**src/rtl/icache_pkg.sv**
```systemverilog
// Shared types and constants for the instruction fetch cache.
package icache_pkg;

    localparam int unsigned LINE_W         = 128;
    localparam int unsigned WORD_W         = 32;
    localparam int unsigned WORDS_PER_LINE = 4;
    localparam int unsigned ADDR_W         = 32;
    localparam int unsigned OFFS_W         = 4;

    typedef enum logic [1:0] {
        ST_IDLE    = 2'd0,
        ST_FILL    = 2'd1,
        ST_RESPOND = 2'd2
    } state_e;

    typedef logic [LINE_W-1:0] line_t;
    typedef logic [WORD_W-1:0] word_t;

    // Word 0 is the least significant 32 bits of the line.
    function automatic word_t word_sel(input line_t line, input logic [1:0] sel);
        word_t w;
        w = line[31:0];
        case (sel)
            2'd0:    w = line[31:0];
            2'd1:    w = line[63:32];
            2'd2:    w = line[95:64];
            2'd3:    w = line[127:96];
            default: w = line[31:0];
        endcase
        return w;
    endfunction

endpackage

```
**src/rtl/icache_tag_store.sv**
```systemverilog
// Direct-mapped valid/tag/data arrays with one async read port and one write port.
module icache_tag_store
    import icache_pkg::*;
#(
    parameter int unsigned NUM_LINES = 4,
    parameter int unsigned IDX_W     = 2,
    parameter int unsigned TAG_W     = 26
) (
    input  logic             clk_i,
    input  logic             rst_n_i,
    input  logic             flush_i,
    input  logic [IDX_W-1:0] rd_idx_i,
    output logic             rd_valid_c_o,
    output logic [TAG_W-1:0] rd_tag_c_o,
    output line_t            rd_line_c_o,
    input  logic             we_i,
    input  logic [IDX_W-1:0] wr_idx_i,
    input  logic [TAG_W-1:0] wr_tag_i,
    input  line_t            wr_line_i
);

    logic [NUM_LINES-1:0] valid_q;
    logic [NUM_LINES-1:0] valid_d;
    logic [TAG_W-1:0]     tag_q  [NUM_LINES];
    line_t                data_q [NUM_LINES];

    // Flush clears everything; a same-edge fill still marks its own line valid.
    always_comb begin
        valid_d = valid_q;
        if (flush_i) begin
            valid_d = '0;
        end
        if (we_i) begin
            valid_d[wr_idx_i] = 1'b1;
        end
    end

    // Valid bits are the only reset state in the store.
    always_ff @(posedge clk_i or negedge rst_n_i) begin
        if (!rst_n_i) begin
            valid_q <= '0;
        end else begin
            valid_q <= valid_d;
        end
    end

    // Tag and data arrays carry no reset.
    always_ff @(posedge clk_i) begin
        if (we_i) begin
            tag_q[wr_idx_i]  <= wr_tag_i;
            data_q[wr_idx_i] <= wr_line_i;
        end
    end

    assign rd_valid_c_o = valid_q[rd_idx_i];
    assign rd_tag_c_o   = tag_q[rd_idx_i];
    assign rd_line_c_o  = data_q[rd_idx_i];

endmodule

```
**src/rtl/inst_fetch_cache.sv**
```systemverilog
// Direct-mapped instruction cache: single-cycle hits, blocking line fill on miss.
module inst_fetch_cache
    import icache_pkg::*;
#(
    parameter int unsigned NUM_LINES   = 4,
    parameter int unsigned MEM_LATENCY = 1
) (
    input  logic        CLK,
    input  logic        RST_N,
    input  logic        pc_req,
    input  logic [31:0] PC,
    input  logic        flush,
    output logic [31:0] Instruction,
    output logic        ins_valid,
    output logic        stall,
    output logic [31:0] InsAddress,
    input  line_t       dataline
);

    localparam int unsigned IDX_W = $clog2(NUM_LINES);
    localparam int unsigned TAG_W = ADDR_W - OFFS_W - IDX_W;
    localparam int unsigned CNT_W = (MEM_LATENCY > 1) ? $clog2(MEM_LATENCY) : 1;
    localparam int unsigned PCQ_W = ADDR_W - 2;

    state_e            state_q, state_d;
    logic [CNT_W-1:0]  cnt_q, cnt_d;
    logic [PCQ_W-1:0]  pc_q, pc_d;
    word_t             ins_q, ins_d;
    logic              ins_valid_q, ins_valid_d;
    logic              stall_q, stall_d;
    logic [31:0]       addr_q, addr_d;
    word_t             fill_word_q, fill_word_d;

    logic              rd_valid_c;
    logic [TAG_W-1:0]  rd_tag_c;
    line_t             rd_line_c;
    logic              hit_c;
    logic              we_c;
    logic [IDX_W-1:0]  wr_idx_c;
    logic [TAG_W-1:0]  wr_tag_c;
    logic              pc_unused_c;

    assign pc_unused_c = ^PC[1:0];

    // pc_q holds PC[31:2]: bits [1:0] are the word select, then index, then tag.
    assign wr_idx_c = pc_q[IDX_W+1:2];
    assign wr_tag_c = pc_q[PCQ_W-1:IDX_W+2];

    icache_tag_store #(
        .NUM_LINES (NUM_LINES),
        .IDX_W     (IDX_W),
        .TAG_W     (TAG_W)
    ) u_store (
        .clk_i        (CLK),
        .rst_n_i      (RST_N),
        .flush_i      (flush),
        .rd_idx_i     (PC[IDX_W+3:4]),
        .rd_valid_c_o (rd_valid_c),
        .rd_tag_c_o   (rd_tag_c),
        .rd_line_c_o  (rd_line_c),
        .we_i         (we_c),
        .wr_idx_i     (wr_idx_c),
        .wr_tag_i     (wr_tag_c),
        .wr_line_i    (dataline)
    );

    // A same-cycle flush turns any lookup into a miss.
    assign hit_c = rd_valid_c && (rd_tag_c == PC[31:IDX_W+4]) && !flush;

    // Next-state and output logic for the fetch FSM.
    always_comb begin
        state_d     = state_q;
        cnt_d       = cnt_q;
        pc_d        = pc_q;
        ins_d       = ins_q;
        ins_valid_d = 1'b0;
        stall_d     = stall_q;
        addr_d      = addr_q;
        fill_word_d = fill_word_q;
        we_c        = 1'b0;

        case (state_q)
            ST_IDLE: begin
                stall_d = 1'b0;
                if (pc_req) begin
                    if (hit_c) begin
                        ins_d       = word_sel(rd_line_c, PC[3:2]);
                        ins_valid_d = 1'b1;
                    end else begin
                        pc_d    = PC[31:2];
                        addr_d  = {4'b0000, PC[31:4]};
                        cnt_d   = '0;
                        stall_d = 1'b1;
                        state_d = ST_FILL;
                    end
                end
            end
            ST_FILL: begin
                if (cnt_q == CNT_W'(MEM_LATENCY - 1)) begin
                    we_c        = 1'b1;
                    fill_word_d = word_sel(dataline, pc_q[1:0]);
                    state_d     = ST_RESPOND;
                end else begin
                    cnt_d = cnt_q + CNT_W'(1);
                end
            end
            ST_RESPOND: begin
                ins_d       = fill_word_q;
                ins_valid_d = 1'b1;
                stall_d     = 1'b0;
                state_d     = ST_IDLE;
            end
            default: begin
                state_d = ST_IDLE;
            end
        endcase
    end

    // State and registered outputs.
    always_ff @(posedge CLK or negedge RST_N) begin
        if (!RST_N) begin
            state_q     <= ST_IDLE;
            cnt_q       <= '0;
            pc_q        <= '0;
            ins_q       <= '0;
            ins_valid_q <= 1'b0;
            stall_q     <= 1'b0;
            addr_q      <= '0;
            fill_word_q <= '0;
        end else begin
            state_q     <= state_d;
            cnt_q       <= cnt_d;
            pc_q        <= pc_d;
            ins_q       <= ins_d;
            ins_valid_q <= ins_valid_d;
            stall_q     <= stall_d;
            addr_q      <= addr_d;
            fill_word_q <= fill_word_d;
        end
    end

    assign Instruction = ins_q;
    assign ins_valid   = ins_valid_q;
    assign stall       = stall_q;
    assign InsAddress  = addr_q;

endmodule

```
**config.mk**
```make
export PLATFORM = ihp-sg13g2
export DESIGN_NAME = inst_fetch_cache
export DESIGN_NICKNAME = d
export VERILOG_FILES = /design/src/rtl/icache_pkg.sv /design/src/rtl/icache_tag_store.sv /design/src/rtl/inst_fetch_cache.sv
export SDC_FILE = /design/constraint.sdc
export NUM_CORES = 1
export LEC_CHECK = 0
export ABC_CLOCK_PERIOD_IN_PS = 1800
export BUFFER_PORTS_ARGS = -buffer_cell sg13g2_buf_2
export CORE_MARGIN = 35
export CORE_UTILIZATION = 52
export CTS_BUF_LIST = sg13g2_buf_2 sg13g2_buf_4 sg13g2_buf_8
export CTS_CLUSTER_DIAMETER = 80
export DETAILED_ROUTE_END_ITERATION = 8
export PLACE_DENSITY_LB_ADDON = 0.1
export RECOVER_POWER = 100
export SYNTH_ARGS = -nofsm -noshare
export SYNTH_HDL_FRONTEND = slang
export SYNTH_SLANG_ARGS = --single-unit
```
**constraint.sdc**
```tcl
create_clock -name CLK -period 1.8 [get_ports CLK]
set_input_delay 0.18 -clock CLK [delete_from_list [all_inputs] [get_ports CLK]]
set_output_delay 0.18 -clock CLK [all_outputs]
set_load 0.005 [all_outputs]
```
# Yosys cells after proc, flatten, opt, wreduce, memory -nomap -nowiden
# Memories as Yosys holds them, arrays and structs flattened.
# Index checks and enable logic that the tools add are counted.
# word_totals
mem_count,2
output_inout_bits,66
word_cells,74
register_bits,131
in_bits,164
ram_bits,616
# op_classes
reduce_logical,14
n_eq_ne,13
bitwise,3
muxes,29
add_sub_neg,1
order_cmp,3
# mem_list
memory,words,word_bits,rd,rd_ports_with_merged_regs,write_ports,line,source
u_store.data_q,4,128,1,0,1,icache_tag_store.sv:25,line_t data_q [NUM_LINES];
u_store.tag_q,4,26,1,0,1,icache_tag_store.sv:24,logic [TAG_W-1:0] tag_q [NUM_LINES];
# ops
cell,count
$pmux W32 S4,2
$mux W32,2
$pmux W32 S2,1
$eq A26 B26 Y1,1
$mux W1,13
$reduce_and A3 Y1,4
$eq A2 B2 Y1 const B,5
$mux W4,2
$ne A2 B2 Y1 const B,4
$eq A2 B1 Y1 const B,3
$logic_not A2 Y1,3
$lt A2 B3 Y1 const B,2
$mux W2,3
$pmux W1 S2,3
$or A4 B4 Y4,1
$pmux W2 S2,1
$reduce_bool A2 Y1,2
$logic_and A1 B1 Y1,3
$bmux W1 S2,1
$demux W1 S2,1
$ge A2 B1 Y1 const B,1
$not A1 Y1,2
$reduce_and A2 Y1,1
$add A1 B1 Y1 const B,1
$logic_not A1 Y1,1

# Logic depth before layout (Yosys ltp)
# Gate-level depths: netlist of run 1.
# logic_depth
ltp_word,7
mapped_depth,13
ltp_nobuf,7

# Cells and area by module
# From an unflattened synthesis of run 1, not the netlist that was laid out.
# unflattened
cells_unflattened,2041
area_unflattened_um2,61170.7
# by_module_without_submodules
module,cells_per_inst,instances,area_per_inst_um2,seq_area_each_um2
icache_tag_store,1515,1,50026.6,30373.1
inst_fetch_cache,526,1,11144.0,4800.9

# Worst setup path after synthesis of run 1
# No wires, ideal clock.
# synth_path
path_kind,input-to-reg
start,in PC[4]
end,reg pc_q[1]
setup_slack_ps,161
arrival_ps,1515
cell_stages,11
setup_ps,124
t_required_ps,1676
path_buffers,5
path_cell_list,buf_16 -> buf_8 -> mux4_1 -> xor2_1 -> nor4_2 -> nand4_1 -> buf_4 -> o21ai_1 -> buf_8 -> buf_16 -> mux2_1
# synth_between
elab_chain_len,6
word_cells_on_any_way,8
classes_between,1 x eq/ne; 2 x mux; 1 x bitwise; 3 x reduce/logical; 1 x memory
# synth_rtl
item,line,source
from (decl),inst_fetch_cache.sv:11,"input logic [31:0] PC,"
$mem_v2 Z4 W26 / $bmux W1 S2 (equally long branches),-,
$eq A26 B26 Y1 / $mux W1 (equally long branches),"inst_fetch_cache.sv:68, icache_tag_store.sv:55",
$logic_and A1 B1 Y1 * (2 in a row),inst_fetch_cache.sv:68,assign hit_c = rd_valid_c && (rd_tag_c == PC[31:IDX_W+4]) && !flush;
$not A1 Y1 (no line) *,-,
$reduce_and A3 Y1 (no line) *,-,
to (signal assigned),inst_fetch_cache.sv:133,pc_q <= pc_d;
to (decl),inst_fetch_cache.sv:27,"logic [PCQ_W-1:0] pc_q, pc_d;"
# Every way passes the cells marked *; elsewhere a longest branch is shown, timed or not. The select of a mux whose other input is x is not followed.
# A chain may end at the register's enable or synchronous reset.

# Worst setup path in the final report of run 1
# layout_path
start,mem u_store.tag_q[3][15]
end,reg pc_q[24]
# layout_between
elab_chain_len,6
# layout_rtl
item,line
from (decl),icache_tag_store.sv:24
$mem_v2 Z4 W26,-
$eq A26 B26 Y1,inst_fetch_cache.sv:68
$logic_and A1 B1 Y1 (2 in a row),inst_fetch_cache.sv:68
$not A1 Y1 (no line),-
$reduce_and A3 Y1 (no line),-
# Every way passes these cells.

==> metrics.txt, run 1 <==
Layout area overhead=19.32%; Synth Warn #=1; die height=414.2 um; failing checks=max-fanout violations; Metal2 global-route usage=21.33%; Synth area leader=dfrbpq_1; final setup TNS=0 ns; Clock Tree Root=buf_8; Via density=6.105; worst skew pair latency=0.39 ns; synth unique cells=27; GRT Overall Usage=8.986%; Startpoint Class=flip-flop; final setup margin=0.09325 ns; Max-cap violations=0; Ports=230; TritonCTS clock tree=built; Top Usage Layer GRT=Metal2; Core ar.=117100 um^2; DRC viols=0; first-pass GRT wire length=178900 um; Max Root-Sink Buffers=3; Mapped Area=61620 um^2; Crit Path Max Fanout=8; GR Overflow Total=0; slowest cell on the critical path=mux4_1; worst stage delay on the critical path=0.22 ns; Peak Freq=585.9 MHz; WS Path Type=reg -> reg; Metal3 usage=15.13%; initial antenna violation count=0; Final Setup Violations=0; Metal4 Usage GRT=0.03376%; clk sinks=718; Mean Syn Cell Area=27.66 um^2; Rows=90; Detailed Routing Iterations Pass 1=4; vias in the first global route=22643; Port Buffers=223; clock-pin slew on the worst setup and hold paths=0.03 ns; chip width=414.2 um; share of cells above drive strength 1=11.84%; Worst Hold Depth=2; n_taps=0; pins over their fanout limit=1; vias=20054; R2R depth=10; GPL Wtd Cong=0.5223; Req. time, crit path=2.07 ns; Worst-Margin Slew=0.4692 ns; status=complete, but fails checks; remaining antenna violation count=0; Iteration-0 DRC Markers=869; sequential area share after synthesis=57.08%; # diodes=0; Initial Utilization=52.63%; overall power=53470 uW; top_reg_cell synth=dfrbpq_1; Pwr Density=727.3 nW/um^2; Fin. Hold Viols=0; routed len/inst=36.94 um; RSZ-0062 raised after global routing=yes; Final Skew=0.008806 ns; post-layout minimum cycle time=1.707 ns; Cells after Synth=2228; Slew Limit Fails=0; TritonCTS buffer count=107; die area=171600 um^2; area share of the largest cell type after synthesis=57.08%; H-tree Lvls=4; WP data arrival=1.98 ns; largest net degree at the start of global routing=17; nets=3444; Leakage=3.292 uW; Min-Delay Path Class=in -> reg; Max VDD drop=16130 uV; DP HPWL=92520 um; Tcrit/Tclk final=94.82%; drt total wl=121300 um; crit-path cells=mux4_1, xnor2_1, nand4_1, nor2_2, nand4_1, buf_2, o21ai_1, buf_2, buf_8, mux2_1; DP Worst Slack=-0.3723 ns; top cells by area, synth=dfrbpq_1 (57%), mux2_1 (20%), mux4_1 (13%); Critical Path End Type=flip-flop; #FFs+latches synth=718; Max-slew headroom=81.29%
==> cells in the mapped netlist, types with 3 or more instances <==
cell type	number
inv_1	7
xnor2_1	19
mux2_1	690
a22oi_1	64
buf_1	286
buf_8	6
nand2_1	6
buf_16	6
nor2_1	6
and3_1	3
buf_2	52
and4_1	33
buf_4	12
dfrbpq_1	718
mux4_1	213
nand2b_1	3
nor3_1	37
xor2_1	13
nand3_1	3
nand4_1	3
o21ai_1	42
==> what timing repair did <==
action                                  4_1_cts  5_1_grt
hold buffers                                155        0
pin swaps                                     1        5
resized for setup                             0        8
setup buffers                                 2        2
endpoints found under the setup margin       23       32
hold endpoints to repair                    537        0
==> layout by cell type, fill, tap and decap left out <==
cell type and count:
dfrbpq_1 717, mux2_1 690, tiehi 616, buf_1 262
mux4_1 213, buf_2 208, dlygate4sd3_1 155, buf_8 150
a22oi_1 64, o21ai_1 42, nor3_1 35, and4_1 33
xnor2_1 19, buf_4 15, xor2_1 13, buf_16 10
inv_1 7, nor2_1 6, nand2_1 6, tielo 4
nand2b_1 3, nand4_1 3, nand3_1 3, and3_1 3
nor3_2 2, nor2b_1 1, nor2_2 1, nor4_2 1
or3_1 1, inv_2 1, dfrbpq_2 1
==> state kept, by name, indices dropped and copies added, names as in the netlist <==
name             cells
u_store.tag_q      104
stall                1
fill_word_q         32
u_store.data_q     512
state_q              2
Instruction         32
ins_valid            1
u_store.valid_q      4
pc_q                29
InsAddress           1
==> per-layer routing <==
metal   vias up  wire length (um)  part of all wire, %
Metal3      198             55770                   46
Metal5        -                 0                    0
Metal2     9394             64260                   53
Metal4        0              1307                  1.1
Metal1    10462                 -                    -
==> worst max-delay path, delay by kind of cell, from the launching register on <==
kind                      cells  cell delay, ns
AOI/OAI and AO/OA             1            0.17
xor gates and xnor gates      1            0.13
and+or+nand+nor               3            0.36
DFF                           1            0.18
buffers and inverters         3            0.36
muxes                         2            0.38
==> layout make-up <==
class / instances / area (um^2)
flip-flops and latches: 718 / 35180
tie cells: 620 / 4500
multi-input cells: 1139 / 23270
clock buffers: 113 / 2665
inverters: 7 / 38.10
fillers: 5323 / 43560
clock inverters: 1 / 7.258
repair buffers: 687 / 7864
==> worst paths after layout <==
kind                                      start            endpoint  slack [ns]
max reg2reg                u_store.tag_q[3][15]            pc_q[24]        0.09
max                        u_store.tag_q[3][15]            pc_q[24]        0.09
min in group asynchronous                 RST_N            pc_q[27]        0.30
max in group asynchronous                 RST_N     fill_word_q[31]        0.83
min reg2reg                  u_store.valid_q[2]  u_store.valid_q[2]        0.30
min                                       PC[3]             pc_q[1]        0.10
==> metrics by stage <==
step / util (%) / cell area (um^2) / hold WS (ns) / cells
6_report: 62.80 / 73520 / 0.1045 / 3285
5_1_grt: 62.80 / 73520 / 0.04533 / 3285
4_1_cts: 62.99 / 73750 / 0.05797 / 3284
3_5_place_dp: 58.53 / 68530 / 0.2862 / 3013
3_3_place_gp: 58.53 / 68530 / 0.2863 / 3013
2_1_floorplan: - / 66110 / 0.2673 / 2846
==> power breakdown <==
| group | total (uW) | switching, uW | internal, uW |
|---|---|---|---|
| clock network | 8570 | 3950 | 4620 |
| registers | 34700 | 2920 | 31800 |
| logic | 10200 | 3310 | 6890 |
| total | 53500 | 10200 | 43300 |
==> logic make-up after synthesis <==
kind of cell	after synthesis	share of synthesized area, %
xor gates and xnor gates	32	0.7538
other	2	0.02356
buffers and inverters	369	5.150
and+or+nand+nor	98	1.755
DFF	718	57.08
muxes	903	33.49
AOI/OAI and AO/OA	106	1.745
No activity file was read; power rests on OpenSTA's default activity.
==> run 2: changes to the inputs <==
- CORE_UTILIZATION: 52 -> 55
==> run 2 against run 1 <==
Worst hold slack got worse by 0.024 ns. Core utilization increased by 3.7 points. First-iteration DRC count increased by 4.8%. Worst setup slack lost 0.044 ns. Clock power hardly changed. Sequential power barely moved. The run still ends with max-fanout violations unresolved. Fmax down 2.5%. Die area fell by 4.5%. Critical path depth is 1 higher. Clock skew increased by 0.0024 ns. Final area decreased by 0.50%. Critical endpoint is now Instruction[24]. Largest cell class unchanged. Register-to-register slack got worse by 0.04 ns.
==> metrics.txt, run 2 (synthesis results as in run 1) <==
most frequent cells in the layout=dfrbpq_1 (713), mux2_1 (690), tiehi (616); crit-path cells=mux4_1, xnor2_1, nand4_1, nor2_2, nand4_1, buf_2, buf_2, buf_8, buf_4, nor3_1, o21ai_1; TritonCTS buffer count=107 (unchanged); GR Overflow Total=0 (unchanged); Max VDD drop=11740 uV (-27%); routed len/inst=36.85 um (-0.24%); biggest regs=u_store.data_q (512), u_store.tag_q (104); hold slack=0.08090 ns (-0.02361 ns); chip width=404.7 um (-2.3%); status=complete, but fails checks; die height=404.7 um (-2.3%); Detailed Routing Iterations Pass 1=4 (unchanged); nets=3440 (-0.12%); Port Buffers=223 (unchanged); DRC viols=0 (unchanged); post-layout minimum cycle time=1.751 ns (+0.04449 ns); routed wl Metal4=1724 um (+32%); Leakage=2.862 uW (-13%); DR WL Metal3=55490 um (-0.52%); wl on Metal2=63690 um (-0.89%); worst skew pair latency=0.40 ns (about the same); GPL Wtd Cong=0.5339 (+2.2%); Filler cells=4758 (-11%); max FFs per register=512 (unchanged); Via density=6.208 (+1.7%); overall power=53510 uW (about the same); Final Skew=0.01124 ns (+0.002434 ns); Initial Utilization=56.01% (+3.4 points); area of the multi-input gates=23370 um^2 (+0.44%); Final Setup Violations=0 (unchanged); Max Root-Sink Buffers=3 (unchanged); Ports=230 (unchanged); slowest cell on the critical path=mux4_1; Pwr Density=731.4 nW/um^2 (+0.56%); vias=20370 (+1.6%); vias in the first global route=22491 (-0.67%); top sig layer=Metal5; H-tree Lvls=4 (unchanged); placed instance count=3011 (-0.066%); TritonCTS clock tree=built; Post-Layout Cell Count=3281 (-0.12%); RSZ-0062 raised after global routing=yes; Min-Delay Path Class=in -> reg; Critical Path End Type=flip-flop; Req. time, crit path=2.07 ns (about the same); Iteration-0 DRC Markers=911 (+4.8%); Core Util, Final=66.49% (+3.7 points); remaining antenna violation count=0 (unchanged); worst stage delay on the critical path=0.21 ns (about the same); # diodes=0 (unchanged); first-pass GRT wire length=179100 um (+0.10%); WP data arrival=2.02 ns (+0.04 ns); most common cell after layout, fill and taps aside=dfrbpq_1; GRT Overall Usage=9.390% (+0.40 points); initial antenna violation count=0 (unchanged); Rows=87 (-3.3%); DP HPWL=92030 um (-0.53%); Core ar.=110000 um^2 (-6.0%); largest register by flop count=u_store.data_q; Worst-Margin Slew=0.4260 ns (-0.04320 ns); Startpoint Class=flip-flop; WS Path Type=reg -> reg; Sequential Area=35180 um^2 (about the same); failing checks=max-fanout violations; share of cells above drive strength 1=11.76% (-0.077 points); die area=163800 um^2 (-4.5%); Max-cap violations=0 (unchanged); pins over their fanout limit=1 (unchanged); Crit Path Max Fanout=7 (-1); Layout area overhead=18.72%; clk sinks=718 (unchanged); Tcrit/Tclk final=97.29% (+2.5 points); clock-pin slew on the worst setup and hold paths=0.03 ns (about the same); Slew Limit Fails=0 (unchanged); Clock Tree Root=buf_8; drt total wl=120900 um (-0.36%); Max-slew headroom=83.01% (+1.7 points); largest net degree at the start of global routing=17 (unchanged); n_taps=0 (unchanged); Fin. Hold Viols=0 (unchanged); Peak Freq=571.0 MHz (-2.5%)
[run 2: changes by cell type in the layout (fill, tap and decap cells not counted), moves of 4 or more]
cell      previous run  this run
buf_16              10         3
buf_1              262       279
nor3_1              35        21
dfrbpq_2             1         5
buf_2              208       204
dfrbpq_1           717       713
buf_8              150       139
nor3_2               2        16
[run 2: where the power goes]
part | internal [uW] | total [uW] | switching [uW]
Combinational | 6830 | 10200 | 3360
Sequential | 31800 | 34700 | 2950
Clock | 4620 | 8570 | 3950
Total | 43200 | 53500 | 10300
[run 2: path summary, 6_finish.rpt]
| check | depth (start not counted) | startpoint | end | slack, ns |
|---|---|---|---|---|
| setup / recovery | 11 | u_store.tag_q[2][11] | Instruction[24] | 0.05 |
| hold / removal | 3 | pc_req | ins_valid | 0.08 |
| setup reg to reg | 11 | u_store.tag_q[2][11] | Instruction[24] | 0.05 |
| hold reg to reg | 2 | u_store.valid_q[1] | u_store.valid_q[1] | 0.30 |
| max in group asynchronous | 3 | RST_N | pc_q[9] | 0.91 |
| min in group asynchronous | 1 | RST_N | Instruction[0] | 0.31 |
[run 2: cell type report]
class                           instances  area share, %
Clock buffer                          113          3.643
Clock inverter                          1       0.009921
Inverter                                7        0.05208
Multi-Input combinational cell       1139          31.95
Sequential cell                       718          48.09
Tie cell                              620          6.151
Timing Repair Buffer                  683          10.10
[run 2: layer usage]
layer   vias to the layer above  track usage (%)
Metal5                        -                0
Metal4                        2          0.04029
Metal3                      296            15.73
Metal2                     9612            22.35
Metal1                    10460                -
[run 2: repair_timing]
item,in CTS,in global routing
setup endpoints to repair,0,57
gates resized for setup,0,26
hold endpoints to repair,539,0
setup buffers,0,1
hold buffers,155,0
[run 2: through the flow]
stage	cell area [um^2]	setup TNS, ns	setup WS [ns]
floorplan	66110	0	0.1614
global placement	68110	-13.74	-0.2623
detailed placement	68110	-14.47	-0.2797
CTS	73310	0	0.001725
global route	73160	-1.479	-0.07077
finish	73160	0	0.04876
[run 2: worst max-delay path, delay by kind of cell, from the launching register on]
family          cells  cell delay [ns]
compound gates      1             0.09
xor+xnor            1             0.10
buf+inv             4             0.44
flops               1             0.19
mux                 1             0.21
simple gates        4             0.60
==> run 3: changes to the inputs <==
==> constraint.sdc (replaced) <==
create_clock -name CLK -period 1.8 [get_ports CLK]
set_input_delay 0.54 -clock CLK [delete_from_list [all_inputs] [get_ports CLK]]
set_output_delay 0.54 -clock CLK [all_outputs]
set_load 0.005 [all_outputs]
==> run 3 against run 2 <==
The run ends with max-fanout violations, negative setup slack unresolved. Fmax is 2.9% lower. Cell count is 3.7% lower. Total power is 0.51% lower. Count of clock-buffer cells in the layout stayed put. Non-clock buffer count is 123 lower. First-iteration DRC count is 3.0% lower. Sequential power hardly changed. Wire length is 2.4% lower. Register-to-register slack better by 0.06 ns. Worst setup slack worse by 0.053 ns. Worst hold slack better by 0.22 ns. Highest routed layer is now Metal4.
==> metrics.txt, run 3 (synthesis results as in run 1) <==
Worst-Margin Slew=0.4959 ns (+0.06988 ns); Core ar.=110000 um^2 (unchanged); vias in the first global route=22014 (-2.1%); routed len/inst=37.38 um (+1.5%); worst stage delay on the critical path=0.20 ns (about the same); remaining antenna violation count=0 (unchanged); GPL Wtd Cong=0.5301 (-0.71%); Max VDD drop=9355 uV (-20%); Metal3 usage=15.16% (-0.57 points); placed instance count=3038 (+0.90%); pins over their fanout limit=1 (unchanged); crit-path cells=buf_16, buf_16, mux2_1, xnor2_1, nand2_1, o21ai_1, buf_1, nand4_1, buf_2, o21ai_1, buf_8, buf_8, mux2_1; RSZ-0062 raised after global routing=yes; CP delay by family, top=buffers and inverters; TritonCTS clock tree=built; Core Util, Final=64.57% (-1.9 points); Critical Path End Type=flip-flop; Iteration-0 DRC Markers=884 (-3.0%); die height=404.7 um (unchanged); WS Path Type=in -> reg; GRT Overall Usage=9.207% (-0.18 points); Max-slew headroom=80.22% (-2.8 points); n_taps=0 (unchanged); GR Overflow Total=0 (unchanged); vias=19685 (-3.4%); Fin. Hold Viols=0 (unchanged); nets=3317 (-3.6%); DRC viols=0 (unchanged); failing checks=max-fanout violations, negative setup slack; Final Skew=0.007884 ns (-0.003357 ns); clk sinks=718 (unchanged); DP Worst Slack=-0.5632 ns (-0.2835 ns); Post-Layout Cell Count=3158 (-3.7%); Max Root-Sink Buffers=3 (unchanged); WP data arrival=2.07 ns (+0.05 ns); origin of the critical flop-to-flop path=state_q[0]; Clock Tree Root=buf_8; worst r2r dst=u_store.data_q[2][79]; largest net degree at the start of global routing=17 (unchanged); die area=163800 um^2 (unchanged); Tcrit/Tclk final=100.2% (+2.9 points); Top Usage Layer GRT=Metal2; # diodes=0 (unchanged); share of cells above drive strength 1=12.41% (+0.65 points); most common cell after layout, fill and taps aside=dfrbpq_1; Via density=6.233 (+0.40%); Pwr Density=749.3 nW/um^2 (+2.5%); Peak Freq=554.2 MHz (-2.9%); first-pass GRT wire length=175200 um (-2.2%); worst skew pair latency=0.39 ns (about the same); Req. time, crit path=2.07 ns (about the same); Ports=230 (unchanged); final setup margin=-0.004287 ns (-0.05305 ns); R2R depth=8 (-3); Critical Path End=pc_q[23]; Max-cap violations=0 (unchanged); biggest regs=u_store.data_q (512), u_store.tag_q (104); initial antenna violation count=0 (unchanged); H-tree Lvls=4 (unchanged); Layout area overhead=15.29%; Rows=87 (unchanged); Detailed Routing Iterations Pass 1=5 (+1); Min-Delay Path Class=reg -> reg; Metal4 Usage GRT=0.05792% (+0.018 points); post-layout minimum cycle time=1.804 ns (+0.05305 ns); Metal2 global-route usage=22.22% (-0.13 points); chip width=404.7 um (unchanged); Initial Utilization=56.01% (unchanged); Crit Path Max Fanout=8 (+1); clock-pin slew on the worst setup and hold paths=0.03 ns (about the same); Slew Limit Fails=0 (unchanged); Leakage=2.948 uW (+3.0%); largest register by flop count=u_store.data_q; overall power=53230 uW (-0.51%); instance count on the critical path=13 (+2); number of buffers and inverters on the critical path=6 (+2); CP Launch Point=PC[5]; Startpoint Class=input port; slowest cell on the critical path=o21ai_1; R2R setup slack=0.11 ns (+0.06 ns); most frequent cells in the layout=dfrbpq_1 (718), mux2_1 (690), tiehi (616); hold_sp=u_store.valid_q[3]; max FFs per register=512 (unchanged); status=complete, but fails checks; Final Setup Violations=1 (+1); TritonCTS buffer count=107 (unchanged); drt total wl=118100 um (-2.4%); Port Buffers=223 (unchanged); DP HPWL=91240 um (-0.85%)
run 3: final cells by class:
type                            instances  area, um^2
Fill cell                            4916       38980
Sequential cell                       718       35170
Multi-Input combinational cell       1139       23320
Timing Repair Buffer                  560        5338
Tie cell                              620        4500
Clock buffer                          113        2665
Inverter                                7       43.55
Clock inverter                          1       7.258
run 3: timing repair:
action | CTS | global route
resized for setup | 16 | 17
endpoints found under the setup margin | 60 | 57
setup buffers | 4 | 2
pin swaps | 9 | 3
hold buffers | 0 | 0
run 3: how the worst min path moves through the flow:
stage                    endpoint  slack [ns]  depth (start not counted)
2_1_floorplan  u_store.valid_q[2]        0.27                          2
3_3_place_gp   u_store.valid_q[2]        0.29                          2
3_5_place_dp   u_store.valid_q[1]        0.28                          2
4_1_cts        u_store.valid_q[3]        0.29                          2
5_1_grt                   pc_q[5]        0.28                          2
6_report       u_store.valid_q[3]        0.30                          2
run 3: through the flow:
step / TNS [ns] / hold slack (ns) / cell area [um^2]
floorplan: -5.209 / 0.2673 / 66340
global placement: -33.48 / 0.2857 / 68280
detailed placement: -32.24 / 0.2846 / 68280
CTS: 0 / 0.2861 / 71150
global route: -0.004374 / 0.2830 / 71040
finish: -0.004287 / 0.2981 / 71040
run 3: power by group:
group | internal, uW | switching [uW]
clock | 4620 | 3910
combinational | 6700 | 3290
sequential | 31800 | 2930
total | 43100 | 10100
run 3: worst reg2reg max path: stages, from the launching register on:
cell      delay [ns]
dfrbpq_1        0.19
inv_1           0.05
nor2_1          0.17
nand2_1         0.12
nor2_1          0.17
buf_8           0.14
buf_1           0.24
buf_1           0.28
mux2_1          0.22
run 3: routing by layer:
| layer | routed length [um] | vias up |
|---|---|---|
| Metal4 | 1582 | 0 |
| Metal5 | 0 | - |
| Metal1 | - | 10219 |
| Metal2 | 62620 | 9242 |
| Metal3 | 53850 | 224 |
